**src/rtl/wb_group_arbiter.sv**
```systemverilog
// Round-robin arbiter sharing one writeback port among several multicycle units.
// The grant is combinational and acks the winner in the same cycle; the winner's packet is registered.
module wb_group_arbiter #(
  parameter int unsigned NUM_UNITS = 3,
  parameter int unsigned ID_W      = 3,
  parameter int unsigned DATA_W    = 32,
  parameter int unsigned CNT_W     = 16
) (
  input  logic                                clk,
  input  logic                                rst,
  input  logic [NUM_UNITS-1:0]                unit_done,
  input  logic [NUM_UNITS-1:0][ID_W-1:0]      unit_id,
  input  logic [NUM_UNITS-1:0][DATA_W-1:0]    unit_rd,
  output logic [NUM_UNITS-1:0]                unit_ack,
  output logic                                wb_valid,
  output logic [ID_W-1:0]                     wb_id,
  output logic [DATA_W-1:0]                   wb_data,
  output logic [CNT_W-1:0]                    conflict_count
);

  localparam int unsigned PTR_W = (NUM_UNITS > 1) ? $clog2(NUM_UNITS) : 1;
  localparam logic [PTR_W-1:0] LastIdx = PTR_W'(NUM_UNITS - 1);
  localparam logic [PTR_W:0]   NumUnitsW = (PTR_W + 1)'(NUM_UNITS);

  logic [PTR_W-1:0]  rr_ptr_q, rr_ptr_d;
  logic [PTR_W-1:0]  grant_idx;
  logic              grant_vld;
  logic              conflict;
  logic              wb_valid_q;
  logic [ID_W-1:0]   wb_id_q;
  logic [DATA_W-1:0] wb_data_q;
  logic [CNT_W-1:0]  conflict_q;

  // Scan from the pointer upward; ptr + k < 2*NUM_UNITS, so one subtraction wraps it.
  always_comb begin
    logic [PTR_W:0]   sum;
    logic [PTR_W-1:0] idx;
    grant_vld = 1'b0;
    grant_idx = '0;
    unit_ack  = '0;
    sum       = '0;
    idx       = '0;
    for (int unsigned k = 0; k < NUM_UNITS; k++) begin
      sum = {1'b0, rr_ptr_q} + (PTR_W + 1)'(k);
      if (sum >= NumUnitsW) begin
        sum = sum - NumUnitsW;
      end
      idx = sum[PTR_W-1:0];
      if (!grant_vld && unit_done[idx]) begin
        grant_vld     = 1'b1;
        grant_idx     = idx;
        unit_ack[idx] = 1'b1;
      end
    end
    if (rst) begin
      grant_vld = 1'b0;
      unit_ack  = '0;
    end
  end

  always_comb begin
    rr_ptr_d = rr_ptr_q;
    if (grant_vld) begin
      rr_ptr_d = (grant_idx == LastIdx) ? '0 : grant_idx + 1'b1;
    end
  end

  assign conflict = ($countones(unit_done) > 1);

  always_ff @(posedge clk) begin
    if (rst) begin
      rr_ptr_q   <= '0;
      wb_valid_q <= 1'b0;
      wb_id_q    <= '0;
      wb_data_q  <= '0;
      conflict_q <= '0;
    end else begin
      rr_ptr_q   <= rr_ptr_d;
      wb_valid_q <= grant_vld;
      if (grant_vld) begin
        wb_id_q   <= unit_id[grant_idx];
        wb_data_q <= unit_rd[grant_idx];
      end
      if (conflict && (conflict_q != '1)) begin
        conflict_q <= conflict_q + 1'b1;
      end
    end
  end

  assign wb_valid       = wb_valid_q;
  assign wb_id          = wb_id_q;
  assign wb_data        = wb_data_q;
  assign conflict_count = conflict_q;

  a_ack_onehot: assert property (@(posedge clk) $onehot0(unit_ack));
  a_ack_has_req: assert property (@(posedge clk) (unit_ack & ~unit_done) == '0);
  a_no_wb_after_rst: assert property (@(posedge clk) rst |=> !wb_valid);

endmodule

```
**config.mk**
```make
export PLATFORM = ihp-sg13g2
export DESIGN_NAME = wb_group_arbiter
export DESIGN_NICKNAME = d
export VERILOG_FILES = /design/src/rtl/wb_group_arbiter.sv
export SDC_FILE = /design/constraint.sdc
export NUM_CORES = 1
export LEC_CHECK = 0
export BUFFER_PORTS_ARGS = -buffer_cell sg13g2_buf_2
export CAP_MARGIN = 20
export CORE_MARGIN = 20
export CORE_UTILIZATION = 45
export CTS_CLUSTER_SIZE = 7
export DETAILED_ROUTE_END_ITERATION = 7
export PLACE_DENSITY = 0.75
export SLEW_MARGIN = 10
export SYNTH_ARGS = -nofsm -noshare
export SYNTH_HDL_FRONTEND = slang
export SYNTH_SLANG_ARGS = --single-unit
```
**constraint.sdc**
```tcl
create_clock -name clk -period 1.5 [get_ports clk]
set_input_delay 0 -clock clk [delete_from_list [all_inputs] [get_ports clk]]
set_output_delay 0 -clock clk [all_outputs]
set_load 0.01 [all_outputs]
```
## Word level (Yosys, flattened, before mapping)

Index checks and enable logic that the tools add are counted.

- Input port bits: 110
- Output and inout port bits: 55
- Logic and storage cells: 68
- Register bits after elaboration: 54

- $lt $le $gt $ge: 11
- Muxes and demuxes: 31
- Equality and inequality tests: 2
- Add/sub/neg operators: 9
- Reduce and logical (&&, ||, !) cells: 8
- Bitwise logic cells: 2

Operators by type and width:

| cell | number |
|---|---|
| 32-bit binary-select mux with 2-bit select | 1 |
| 32-bit 2-to-1 mux | 1 |
| 16-bit by 1-bit adder with 16-bit output (second input constant) | 1 |
| 16-bit inequality test (second input constant) | 1 |
| 3-bit 2-to-1 mux | 5 |
| 2-bit 2-to-1 mux | 7 |
| 2-bit by 3-bit < comparator with 1-bit output (second input constant) | 4 |
| 1-bit 2-to-1 mux | 10 |
| 1-bit binary-select mux with 2-bit select | 3 |
| 3-bit binary-select mux with 2-bit select | 1 |
| 1-bit demux with 2-bit select | 3 |
| 2-bit by 1-bit greater-or-equal comparator with 1-bit output (second input constant) | 3 |
| 3-bit by 2-bit greater-or-equal comparator with 1-bit output (second input constant) | 2 |
| 1-bit logical AND | 6 |
| 3-bit OR | 2 |
| 2-bit subtractor (second input constant) | 3 |
| 2-bit by 1-bit adder with 3-bit output | 1 |
| 2-bit by 1-bit adder with 3-bit output (second input constant) | 1 |
| 2-bit by 2-bit adder with 3-bit output (second input constant) | 1 |
| 3-bit by 1-bit greater-than comparator with 1-bit output (second input constant) | 1 |
| 1-bit by 1-bit adder with 2-bit output | 1 |
| 2-bit by 1-bit adder with 2-bit output (second input constant) | 1 |
| 2-bit equality test (second input constant) | 1 |
| 2-bit greater-or-equal comparator (second input constant) | 1 |
| 1-bit logical NOT | 2 |

## Longest topological paths before layout

Gate-level depths: netlist of run 1.

- Word-level depth: 13
- Mapped depth: 7
- Gate-level depth less buffers: 4

## Least setup slack after synthesis of run 1

OpenSTA, ideal clock, no wires.

- Path kind: register to register
- Start: register conflict_q[5], in the netlist conflict_count[5]
- End: register conflict_q[11], in the netlist conflict_count[11]
- Data required time: 1.378 ns
- Library setup time: 0.122 ns
- Clock period less this slack: 1.120 ns
- Buffers on the path: 1
- Path slack: 0.380 ns
- Stages on the path, launching flop included: 6
- Arrival time: 0.998 ns
- Cell sequence: dfrbpq_1 -> nand4_1 -> buf_4 -> or4_1 -> nor3_1 -> mux2_1

- Longest elaborated chain between the ends: 2
- Elaborated cells on any way between the ends: 3
- Those cells by class: add/sub: 1; eq/ne: 1; reduce/logical: 1

Ends and longest elaborated chain:

| item | RTL line | RTL |
|---|---|---|
| from (decl) | 32 | `logic [CNT_W-1:0] conflict_q;` |
| from (signal assigned) | 85 | `conflict_q <= conflict_q + 1'b1;` |
| parallel branches: the longest is 2 deep, another holds 16-bit by 1-bit adder with 16-bit output | - |  |

Several ways; the timed one is not identified.
A chain may end at the register's enable or synchronous reset.

## Final worst setup path of run 1

- Start: register rr_ptr_q[1]
- End: register wb_data_q[1], in the netlist wb_data[1]

- Longest elaborated chain between the ends: 13
- Elaborated cells on any way between the ends: 30
- Those cells by class: add/sub: 5; order compare: 3; mux: 18; reduce/logical: 4

Ends and longest elaborated chain:

| item | RTL line | RTL |
|---|---|---|
| from (decl) | 25 | `logic [PTR_W-1:0] rr_ptr_q, rr_ptr_d;` |
| from (signal assigned) | 78 | `rr_ptr_q <= rr_ptr_d;` |
| parallel branches: the longest is 13 deep, another holds 2-bit by 1-bit adder with 3-bit output | - |  |
| to (signal assigned) | 82 | `wb_data_q <= unit_rd[grant_idx];` |
| to (decl) | 31 | `logic [DATA_W-1:0] wb_data_q;` |

Several ways; the timed one is not identified. The select of a mux whose other input is x is not followed.

==> key figures, run 1 <==
STA
  • Final Skew: 0.00510 ns
  • Pins over their fanout limit: 0
  • Relative slew slack: 87.1%
  • Worst Tran Pin Value: 0.324 ns
  • Setup violations, final: 0
  • Final WS setup: 0.0556 ns
  • Final period util: 96.3%
  • Maximum clock rate: 692 MHz
  • Final hold violations: 0
  • Slew Viols, Final: 0
  • Min cycle time layout: 1.44 ns

CTS
  • Worst-Skew Late Latency: 0.24 ns
  • Htree depth: 3
  • Clk buf depth: 2
  • CTS tree: done
  • Root Driver: buf_4
  • Clock transition at path regs: 0.05 ns
  • CTS Buf Count: 9
  • CTS Sinks: 54

Power
  • Clock power share: 16.3%
  • Pint: 0.00262 W
  • Combinational power share: 19.6%
  • Sw Share: 20.3%
  • Max IR drop VDD: 5.05 mV
  • Total power: 0.00329 W
  • Sw Pwr: 0.000670 W
  • Static leakage: 338 nW
  • P per Cell Area: 340 nW/um2
  • Seq pwr share: 64.1%

Finish
  • Inserted Diodes: 0
  • Multi-input gate area in the final layout: 3120 um2
  • Reg area: 2650 um2
  • Area grow syn2layout: 49.7%
  • Filler instances: 688
  • Fraction of layout cells with a size suffix above 1: 25.7%
  • Final #Nets: 850
  • Design Area, Final: 9690 um2

Logic synthesis
  • Top cell type's share of synthesized area: 40.9%
  • Xor/xnor share of the synthesized area: 0%
  • Mean Syn Cell Area: 15.3 um2
  • Synthesized area: 6470 um2
  • Combinational family with the most area after synthesis: compound AO/OA/AOI/OAI gates
  • Compound-Gate Fraction of Synth Area: 24.4%
  • Cell count after synthesis: 424
  • Simple-gate portion of the synthesized area: 23.1%
  • Synthesized flop and latch total: 54
  • Synth unique cells: 31
  • Ys Warns: 1
  • Cell taking the most area after synthesis: dfrbpq_1
  • Sequential share of the synthesized area: 40.9%
  • Mux share of post-synthesis cell area: 0.561%
  • Most frequent cell after synthesis: a221oi_1
  • Synth top area cells: dfrbpq_1 (41%), a221oi_1 (16%), nand3b_1 (7.1%)
  • Post-synth top cells: a221oi_1 (73), dfrbpq_1 (54), inv_1 (43)
  • Commonest register cell after synthesis: dfrbpq_1

Global routing
  • Initial antenna violation count: 0
  • Vias in the first global route: 4475
  • Grt ovf: 0
  • Largest net degree at the start of global routing: 9
  • Gr usage total: 10.7%
  • First-pass GRT wire length: 31300 um

Critical path
  • CP peak stage delay: 0.39 ns
  • Crit-path slowest cell: dlygate4sd3_1
  • Worst Path Buf+Inv: 3
  • Worst EP required: 1.63 ns
  • Worst-path maximum fanout: 8
  • CP Data Arrival Time: 1.57 ns
  • CP delay by family, top: buffers and inverters
  • Crit path kind: flip-flop to flip-flop
  • Crit end category: flip-flop
  • CP cell instances: nand2b_1 > and2_1 > o21ai_1 > buf_8 > buf_1 > a221oi_1 > dlygate4sd3_1
  • Critical Path Source Type: flip-flop

Route
  • Routed wire length: 20600 um
  • Wire length on Metal4: 966 um
  • Metal3 WL: 9220 um
  • Vias per cell: 5.96
  • WL Metal2: 10400 um
  • DR iter-0 viols: 259
  • WL per Instance: 27.9 um
  • DR vias: 4414
  • DRT antenna net count: 0
  • DRC Markers: 0
  • First-pass DRT Iterations: 4

Place
  • GP Congestion: 0.584
  • IO buf count: 164
  • Pre-CTS setup slack: 0.267 ns
  • Post-detail-place hpwl: 15300 um
  • Dpl cell area: 8360 um2

Hold path
  • Worst min path class: input pin to flip-flop

Die
  • Site Rows: 31
  • Well Taps: 0
  • I/O pins: 165
  • Area of the core: 14000 um2
  • Die Span Y: 160 um
  • Initial core utilization: 46.2%
  • Total die area: 25600 um2
  • Die W: 160 um

Flow run
  • Max-capacitance violation count: 0

Status
  • Outcome: finished clean
==> worst paths after layout <==
kind,end,from,depth (start not counted),slack [ns]
min,rr_ptr_q[1]$_SDFFE_PP0P_,unit_done[2],4,0.08
max,wb_data[1]$_SDFFE_PP0P_,rr_ptr_q[1]$_SDFFE_PP0P_,7,0.06
max reg2reg,wb_data[1]$_SDFFE_PP0P_,rr_ptr_q[1]$_SDFFE_PP0P_,7,0.06
min reg2reg,wb_data[4]$_SDFFE_PP0P_,wb_data[4]$_SDFFE_PP0P_,2,0.32
==> power by group through the flow <==
stage	sequential, W	combinational, W	clock (W)
after global placement	0.00213	0.000503	0
after detailed placement	0.00213	0.000511	0
after floorplan	0.00214	0.000247	0
final	0.00211	0.000646	0.000537
after global routing	0.00212	0.000701	0.000607
after CTS	0.00211	0.000628	0.000558
==> through the flow <==
stage	std cells	setup TNS (ns)	utilization (%)	hold WS (ns)
2_1_floorplan	477	0	-	0.110
3_3_place_gp	656	0	59.7	0.176
3_5_place_dp	656	0	59.7	0.183
4_1_cts	738	0	69.0	0.0729
5_1_grt	740	-0.0246	69.2	0.0696
6_report	740	0	69.2	0.0821
==> flip-flops by register name, summed over array words and instances (netlist names) <==
name,flops
conflict_count,16
wb_data,32
wb_id,3
rr_ptr_q,2
wb_valid,1
==> cell type report <==
class                   instances  share of cell area [%]
inverters                      43                    2.42
multi-input cells             281                    32.2
tie cells                      54                    4.04
clock buffers                   9                    1.35
clock inverters                 2                   0.112
repair buffers                297                    32.6
flip-flops and latches         54                    27.3
==> cell families (layout without fill, tap and decap cells) <==
kind of cell           Yosys count  in the layout
AND/OR/NAND/NOR                151            151
AO/OA/AOI/OAI                  128            128
buffers and inverters           88            351
flip-flops                      54             54
multiplexers                     2              2
other                            1             54
==> routing by layer <==
| layer | track usage [%] | vias up | share of wire (%) |
|---|---|---|---|
| Metal3 | 16.3 | 177 | 45 |
| Metal2 | 27.3 | 2041 | 51 |
| Metal1 | - | 2196 | - |
| Metal5 | 0 | - | 0 |
| Metal4 | 0.441 | 0 | 4.7 |
==> tightest hold or removal path, delay by kind of cell <==
kind / cells / cell delay [ns]
buffers and inverters: 1 / 0.10
and+or+nand+nor: 2 / 0.10
AOI/OAI and AO/OA: 1 / 0.09
==> cells in the final DEF (no fill, tap or decap), types with 3 or more instances in the layout <==
cell           count
nand2_1           40
buf_1             54
buf_2            169
and2_1             7
tiehi             54
nand4_1            6
o21ai_1           42
and4_1             4
a21oi_1            7
buf_8              3
buf_4              9
nand3b_1          36
nor2_1            13
nor3_1            12
nand3_1           10
dfrbpq_1          53
and3_1             3
nand2b_1           4
inv_1             45
dlygate4sd3_1     71
nor4_2             3
nor2b_1            6
a21o_1             3
a221oi_1          73
==> timing repair <==
action,in CTS,in global routing
setup endpoints to repair,0,1
hold endpoints to repair,36,0
hold buffers,71,0
setup buffers,0,3
resized for setup,0,4
Note: power is estimated with default switching activity, not from simulation.
==> inputs of run 2 (changes only) <==
==> constraint.sdc (replaced) <==
create_clock -name clk -period 1.4 [get_ports clk]
set_input_delay 0 -clock clk [delete_from_list [all_inputs] [get_ports clk]]
set_output_delay 0 -clock clk [all_outputs]
set_load 0.01 [all_outputs]
==> run 2 against run 1 <==
  * Clock skew up 0.00060 ns
  * Cell count down 0.27%
  * Core utilization down 0.26 points
  * First-iteration DRC count up 19%
  * Maximum frequency up 8.2%
  * Register-to-register slack about the same
  * Clock power up 7.3%
  * Sequential power up 7%
  * Critical path type unchanged
  * Largest cell class unchanged
==> key figures, run 2 (synthesis gave the netlist of run 1 again) <==
STA
  • Final period util: 95.4% (was 96.3%)
  • Worst Tran Pin Value: 0.401 ns (was 0.324 ns)
  • Slew Viols, Final: 0 (unchanged)
  • Maximum clock rate: 749 MHz (was 692 MHz)
  • Setup violations, final: 0 (unchanged)
  • Setup_tns: 0 ns (unchanged)
  • Pins over their fanout limit: 0 (unchanged)
  • Relative slew slack: 84.0% (was 87.1%)
  • Final WS setup: 0.0646 ns (was 0.0556 ns)
  • Min cycle time layout: 1.34 ns (was 1.44 ns)
  • RSZ-0062 raised after global routing: no
  • Hold Slack: 0.0455 ns (was 0.0821 ns)
  • Final hold violations: 0 (unchanged)
  • Final Skew: 0.00570 ns (was 0.00510 ns)

CTS
  • Worst-Skew Late Latency: 0.24 ns (about the same)
  • Root Driver: buf_4 (unchanged)
  • CTS Buf Count: 9 (unchanged)
  • CTS Sinks: 54 (unchanged)
  • Htree depth: 3 (unchanged)
  • Clock transition at path regs: 0.05 ns (about the same)
  • Clk buf depth: 2 (unchanged)
  • CTS tree: done (unchanged)

Finish
  • Fin util: 68.9% (was 69.2%)
  • Commonest non-fill, non-tap cell in the layout: buf_2 (unchanged)
  • Fraction of layout cells with a size suffix above 1: 26.3% (was 25.7%)
  • Inserted Diodes: 0 (unchanged)
  • Number of flip-flops in the largest register: 32 (unchanged)
  • Area grow syn2layout: 49.1% (was 49.7%)
  • Final #Nets: 848 (was 850)
  • Filler instances: 681 (was 688)
  • Commonest non-fill, non-tap cells in the layout: buf_2 (175), a221oi_1 (73), dlygate4sd3_1 (70) (was buf_2 (169), a221oi_1 (73), dlygate4sd3_1 (71))

Route
  • DR iter-0 viols: 307 (was 259)
  • Routed wire length: 20300 um (was 20600 um)
  • Wire length on Metal4: 1280 um (was 966 um)
  • Metal3 WL: 9070 um (was 9220 um)
  • WL Metal2: 9970 um (was 10400 um)
  • Vias per cell: 5.92 (was 5.96)
  • First-pass DRT Iterations: 4 (unchanged)
  • DR vias: 4366 (was 4414)
  • DRT antenna net count: 0 (unchanged)
  • DRC Markers: 0 (unchanged)
  • WL per Instance: 27.6 um (was 27.9 um)

Power
  • Total power: 0.00352 W (was 0.00329 W)
  • Pint: 0.00281 W (was 0.00262 W)
  • Combinational power share: 19.5% (was 19.6%)
  • Max IR drop VDD: 5.95 mV (was 5.05 mV)
  • Seq pwr share: 64.1% (about the same)
  • Sw Pwr: 0.000710 W (was 0.000670 W)
  • P per Cell Area: 364 nW/um2 (was 340 nW/um2)
  • Static leakage: 341 nW (was 338 nW)
  • Clock power share: 16.4% (was 16.3%)
  • Sw Share: 20.2% (was 20.3%)

Critical path
  • Worst EP required: 1.52 ns (was 1.63 ns)
  • Worst Reg2Reg Path Length in Cells: 6 (was 7)
  • Worst-path maximum fanout: 8 (unchanged)
  • Crit path kind: flip-flop to flip-flop (unchanged)
  • Crit end category: flip-flop (unchanged)
  • Critical Path Source Type: flip-flop (unchanged)
  • CP Data Arrival Time: 1.45 ns (was 1.57 ns)

Hold path
  • Hold Path Depth: 3 (was 4)
  • Worst min path class: input pin to flip-flop (unchanged)

Place
  • GP Congestion: 0.582 (was 0.584)
  • IO buf count: 164 (unchanged)
  • Pre-CTS setup slack: 0.131 ns (was 0.267 ns)
  • Post-detail-place hpwl: 15100 um (was 15300 um)

Die
  • Area of the core: 14000 um2 (unchanged)
  • Well Taps: 0 (unchanged)
  • Die W: 160 um (unchanged)
  • Total die area: 25600 um2 (unchanged)
  • I/O pins: 165 (unchanged)
  • Die Span Y: 160 um (unchanged)
  • Initial core utilization: 46.2% (unchanged)
  • Site Rows: 31 (unchanged)

Global routing
  • First-pass GRT wire length: 31000 um (was 31300 um)
  • Vias in the first global route: 4403 (was 4475)
  • Largest net degree at the start of global routing: 9 (unchanged)
  • Initial antenna violation count: 0 (unchanged)
  • Grt ovf: 0 (unchanged)
  • Gr usage total: 10.6% (was 10.7%)

Flow run
  • Max-capacitance violation count: 0 (unchanged)

Status
  • Outcome: finished clean (unchanged)
run 2: cell count changes in the layout (fill, tap and decap cells not counted):
cell           before  now
a21oi_1             7    8
a21oi_2             2    1
buf_1              54   46
buf_2             169  175
buf_4               9   12
buf_8               3    1
dfrbpq_1           53   54
dfrbpq_2            1    0
dlygate4sd3_1      71   70
nand2b_1            4    5
nand2b_2            1    0
run 2: timing repair:
action                                  CTS  global route
setup buffers                             0             2
endpoints found under the hold margin    35             0
resized for setup                         0             4
hold buffers                             70             0
endpoints found under the setup margin    0             4
run 2: worst max-delay path, cell delays in order, from the launching register on:
cell and delay, ns:
dfrbpq_1 0.22, nand2b_1 0.17, buf_2 0.17, nand3b_1 0.06, o21ai_1 0.06, a221oi_1 0.14
dlygate4sd3_1 0.40
run 2: cell type report:
type / count / area [um2] / share of cell area, %
repair buffers: 295 / 3130 / 32.4
clock inverters: 2 / 10.9 / 0.113
tie cells: 54 / 392 / 4.06
flip-flops and latches: 54 / 2650 / 27.4
clock buffers: 9 / 131 / 1.35
multi-input cells: 281 / 3110 / 32.2
inverters: 43 / 234 / 2.42
run 2: stage by stage:
| stage | cells | instance area, um2 |
|---|---|---|
| 6_report | 738 | 9650 |
| 5_1_grt | 738 | 9650 |
| 4_1_cts | 736 | 9620 |
| 3_5_place_dp | 655 | 8340 |
| 3_3_place_gp | 655 | 8340 |
| 2_1_floorplan | 477 | 6860 |
run 2: power groups by stage:
stage               Clock, W  Sequential (W)  Combinational, W
finish              0.000576         0.00226          0.000687
global route        0.000655         0.00226          0.000744
CTS                 0.000606         0.00225          0.000672
detailed placement         0         0.00228          0.000549
global placement           0         0.00228          0.000540
floorplan                  0         0.00229          0.000265
run 2: path summary, 6_finish.rpt:
check / slack [ns] / endpoint / from
hold reg to reg: 0.31 / wb_data[12]$_SDFFE_PP0P_ / wb_data[12]$_SDFFE_PP0P_
setup / recovery: 0.06 / wb_data[29]$_SDFFE_PP0P_ / rr_ptr_q[0]$_SDFFE_PP0P_
setup reg to reg: 0.06 / wb_data[29]$_SDFFE_PP0P_ / rr_ptr_q[0]$_SDFFE_PP0P_
hold / removal: 0.05 / wb_valid$_SDFF_PP0_ / rst
run 2: per-layer routing:
layer   vias to the layer above  share of wire [%]  global-route usage [%]
Metal4                        4                6.3                   0.494
Metal3                      189                 45                    16.2
Metal2                     1981                 49                    27.2
Metal1                     2192                  -                       -
Metal5                        -               0.16                       0
==> inputs of run 3 (changes only) <==
--- a/config.mk
+++ b/config.mk
@@ -6,12 +6,10 @@
 export NUM_CORES = 1
 export LEC_CHECK = 0
 export BUFFER_PORTS_ARGS = -buffer_cell sg13g2_buf_2
-export CAP_MARGIN = 20
 export CORE_MARGIN = 20
-export CORE_UTILIZATION = 45
+export CORE_UTILIZATION = 25
 export CTS_CLUSTER_SIZE = 7
 export DETAILED_ROUTE_END_ITERATION = 7
-export PLACE_DENSITY = 0.75
 export SLEW_MARGIN = 10
 export SYNTH_ARGS = -nofsm -noshare
 export SYNTH_HDL_FRONTEND = slang
==> run 3 against run 2 <==
  * Clock power up 53%
  * Non-clock buffer count down 3
  * Design area up 0.13%
  * Combinational power down 3%
  * Die area up 58%
  * Critical path type unchanged
  * Highest routed layer is now Metal4
==> key figures, run 3 (synthesis gave the netlist of run 1 again) <==
Global routing
  • Gr usage total: 6.64% (was 10.6%)
  • Grt ovf: 0 (unchanged)
  • Largest net degree at the start of global routing: 9 (unchanged)
  • First-pass GRT wire length: 29600 um (was 31000 um)
  • Vias in the first global route: 4293 (was 4403)
  • Initial antenna violation count: 0 (unchanged)

Critical path
  • Stages on the worst setup path: 5 (was 6)
  • Worst EP required: 1.46 ns (was 1.52 ns)
  • Crit path kind: flip-flop to flip-flop (unchanged)
  • R2R Setup Slk: 0.15 ns (was 0.06 ns)
  • R2R Path End: conflict_count[8]$_SDFFE_PP0P_ (was wb_data[29]$_SDFFE_PP0P_)
  • CP delay by family, top: simple AND/OR/NAND/NOR gates (was buffers and inverters)
  • Worst Reg2Reg Path Length in Cells: 5 (was 6)
  • CP peak stage delay: 0.29 ns (was 0.40 ns)
  • CP cell instances: nand4_1 > buf_1 > nor4_2 > and4_1 > nor3_1 (was nand2b_1 > buf_2 > nand3b_1 > o21ai_1 > a221oi_1 > dlygate4sd3_1)
  • Crit-path slowest cell: nor4_2 (was dlygate4sd3_1)
  • Worst Path Buf+Inv: 1 (was 2)
  • Reg2Reg Launch Point: conflict_count[5]$_SDFFE_PP0P_ (was rr_ptr_q[0]$_SDFFE_PP0P_)
  • CP Data Arrival Time: 1.32 ns (was 1.45 ns)
  • Worst setup startpoint: conflict_count[5]$_SDFFE_PP0P_ (was rr_ptr_q[0]$_SDFFE_PP0P_)
  • Critical Path End: conflict_count[8]$_SDFFE_PP0P_ (was wb_data[29]$_SDFFE_PP0P_)
  • Critical Path Source Type: flip-flop (unchanged)
  • Worst-path maximum fanout: 7 (was 8)
  • Crit end category: flip-flop (unchanged)

Power
  • Max IR drop VDD: 3.43 mV (was 5.95 mV)
  • Sw Pwr: 0.000770 W (was 0.000710 W)
  • Sw Share: 20.2% (about the same)
  • P per Cell Area: 395 nW/um2 (was 364 nW/um2)
  • Seq pwr share: 59.3% (was 64.1%)
  • Combinational power share: 17.5% (was 19.5%)
  • Static leakage: 1010 nW (was 341 nW)
  • Pint: 0.00305 W (was 0.00281 W)
  • Clock power share: 23.1% (was 16.4%)

STA
  • Relative slew slack: 86.9% (was 84.0%)
  • Setup_tns: 0 ns (unchanged)
  • Final Skew: 0.00280 ns (was 0.00570 ns)
  • Setup violations, final: 0 (unchanged)
  • Final hold violations: 0 (unchanged)
  • Min cycle time layout: 1.25 ns (was 1.34 ns)
  • RSZ-0062 raised after global routing: no (unchanged)
  • Pins over their fanout limit: 0 (unchanged)
  • Final period util: 89.6% (was 95.4%)
  • Maximum clock rate: 797 MHz (was 749 MHz)
  • Worst Tran Pin Value: 0.329 ns (was 0.401 ns)
  • Slew Viols, Final: 0 (unchanged)

Route
  • First-pass DRT Iterations: 4 (unchanged)
  • DRC Markers: 0 (unchanged)
  • Vias per cell: 5.54 (was 5.92)
  • DR iter-0 viols: 230 (was 307)
  • Routed wire length: 20400 um (was 20300 um)
  • DRT antenna net count: 0 (unchanged)
  • WL per Instance: 27.8 um (was 27.6 um)
  • DR vias: 4075 (was 4366)

CTS
  • Clk buf depth: 2 (unchanged)
  • Root Driver: buf_8 (was buf_4)
  • Clock transition at path regs: 0.03 ns (was 0.05 ns)
  • Worst-Skew Late Latency: 0.19 ns (was 0.24 ns)
  • Htree depth: 3 (unchanged)
  • # resized after CTS: 0 (unchanged)
  • CTS Sinks: 54 (unchanged)
  • CTS tree: done (unchanged)
  • CTS Buf Count: 9 (unchanged)

Finish
  • Fin util: 38.9% (was 68.9%)
  • Number of flip-flops in the largest register: 32 (unchanged)
  • Multi-input gate area in the final layout: 3110 um2 (unchanged)
  • Filler instances: 1579 (was 681)
  • Commonest non-fill, non-tap cells in the layout: buf_2 (172), a221oi_1 (73), dlygate4sd3_1 (60) (was buf_2 (175), a221oi_1 (73), dlygate4sd3_1 (70))
  • Inserted Diodes: 0 (unchanged)
  • Area grow syn2layout: 49.3% (was 49.1%)
  • Final #Nets: 845 (was 848)
  • Commonest non-fill, non-tap cell in the layout: buf_2 (unchanged)
  • Fraction of layout cells with a size suffix above 1: 26.4% (was 26.3%)
  • Reg area: 2650 um2 (unchanged)

Die
  • Initial core utilization: 26.1% (was 46.2%)
  • Area of the core: 24800 um2 (was 14000 um2)
  • I/O pins: 165 (unchanged)
  • Well Taps: 0 (unchanged)
  • Site Rows: 41 (was 31)
  • Die W: 201 um (was 160 um)
  • Die Span Y: 201 um (was 160 um)
  • Total die area: 40400 um2 (was 25600 um2)

Status
  • Outcome: finished clean (unchanged)

Flow run
  • Max-capacitance violation count: 0 (unchanged)

Place
  • GP Congestion: 0.513 (was 0.582)
  • IO buf count: 164 (unchanged)
  • Post-detail-place hpwl: 16000 um (was 15100 um)

Hold path
  • Worst min path class: input pin to flip-flop (unchanged)
[run 3: cell types whose count changed in the layout (fill, tap and decap cells not counted), sizes merged]
cell	change
buf	+7
dlygate4sd3	-10
[run 3: area by class of cell]
cell class	instances	area share, %
tie	54	4.05
clock buffer	9	2.20
sequential	54	27.4
clock inverter	2	0.113
timing repair buffer	292	31.7
multi-input combinational	281	32.2
inverter	43	2.42
[run 3: per-layer routing]
layer	global-route usage, %	routed length (um)	up-vias
Metal1	-	-	2180
Metal2	15.8	10800	1825
Metal3	11.1	9180	70
Metal4	0.177	443	0
Metal5	0	0	-
[run 3: through the flow]
step / setup slack [ns] / power [W] / area (um2) / instances / hold slack (ns)
4_1_cts: 0.156 / 0.00385 / 9590 / 730 / 0.000111
3_5_place_dp: 0.118 / 0.00285 / 8460 / 664 / 0.180
2_1_floorplan: 0.280 / 0.00256 / 6860 / 477 / 0.110
5_1_grt: 0.0710 / 0.00399 / 9670 / 735 / 0.00440
3_3_place_gp: 0.167 / 0.00284 / 8460 / 664 / 0.180
6_report: 0.146 / 0.00382 / 9670 / 735 / 0.0145
[run 3: what timing repair did]
item                       CTS  global route
setup buffers                0             0
hold buffers                55             5
hold endpoints to repair    33             5
setup endpoints to repair    0             0
[run 3: worst register-to-register path: stages (launching register included)]
cell	delay, ns
dfrbpq_1	0.23
nand4_1	0.21
buf_1	0.15
nor4_2	0.29
and4_1	0.23
nor3_1	0.03
[run 3: power groups by stage]
stage                     Clock, W  Combinational [W]  Sequential [W]
final                     0.000883           0.000669         0.00226
after global routing      0.000980           0.000735         0.00227
after CTS                 0.000923           0.000660         0.00226
after detailed placement         0           0.000564         0.00229
after global placement           0           0.000560         0.00228
after floorplan                  0           0.000265         0.00229
[run 3: worst min path at each step]
| stage | endpoint | cells past startpoint | start | slack (ns) |
|---|---|---|---|---|
| floorplan | wb_data[0]$_SDFFE_PP0P_ | 2 | unit_rd[64] | 0.11 |
| global placement | wb_data[21]$_SDFFE_PP0P_ | 3 | unit_rd[85] | 0.18 |
| detailed placement | wb_data[27]$_SDFFE_PP0P_ | 3 | unit_rd[91] | 0.18 |
| CTS | wb_id[0]$_SDFFE_PP0P_ | 3 | unit_id[6] | 0.0001 |
| global route | wb_id[0]$_SDFFE_PP0P_ | 3 | unit_id[6] | 0.004 |
| finish | wb_id[0]$_SDFFE_PP0P_ | 3 | unit_id[6] | 0.01 |
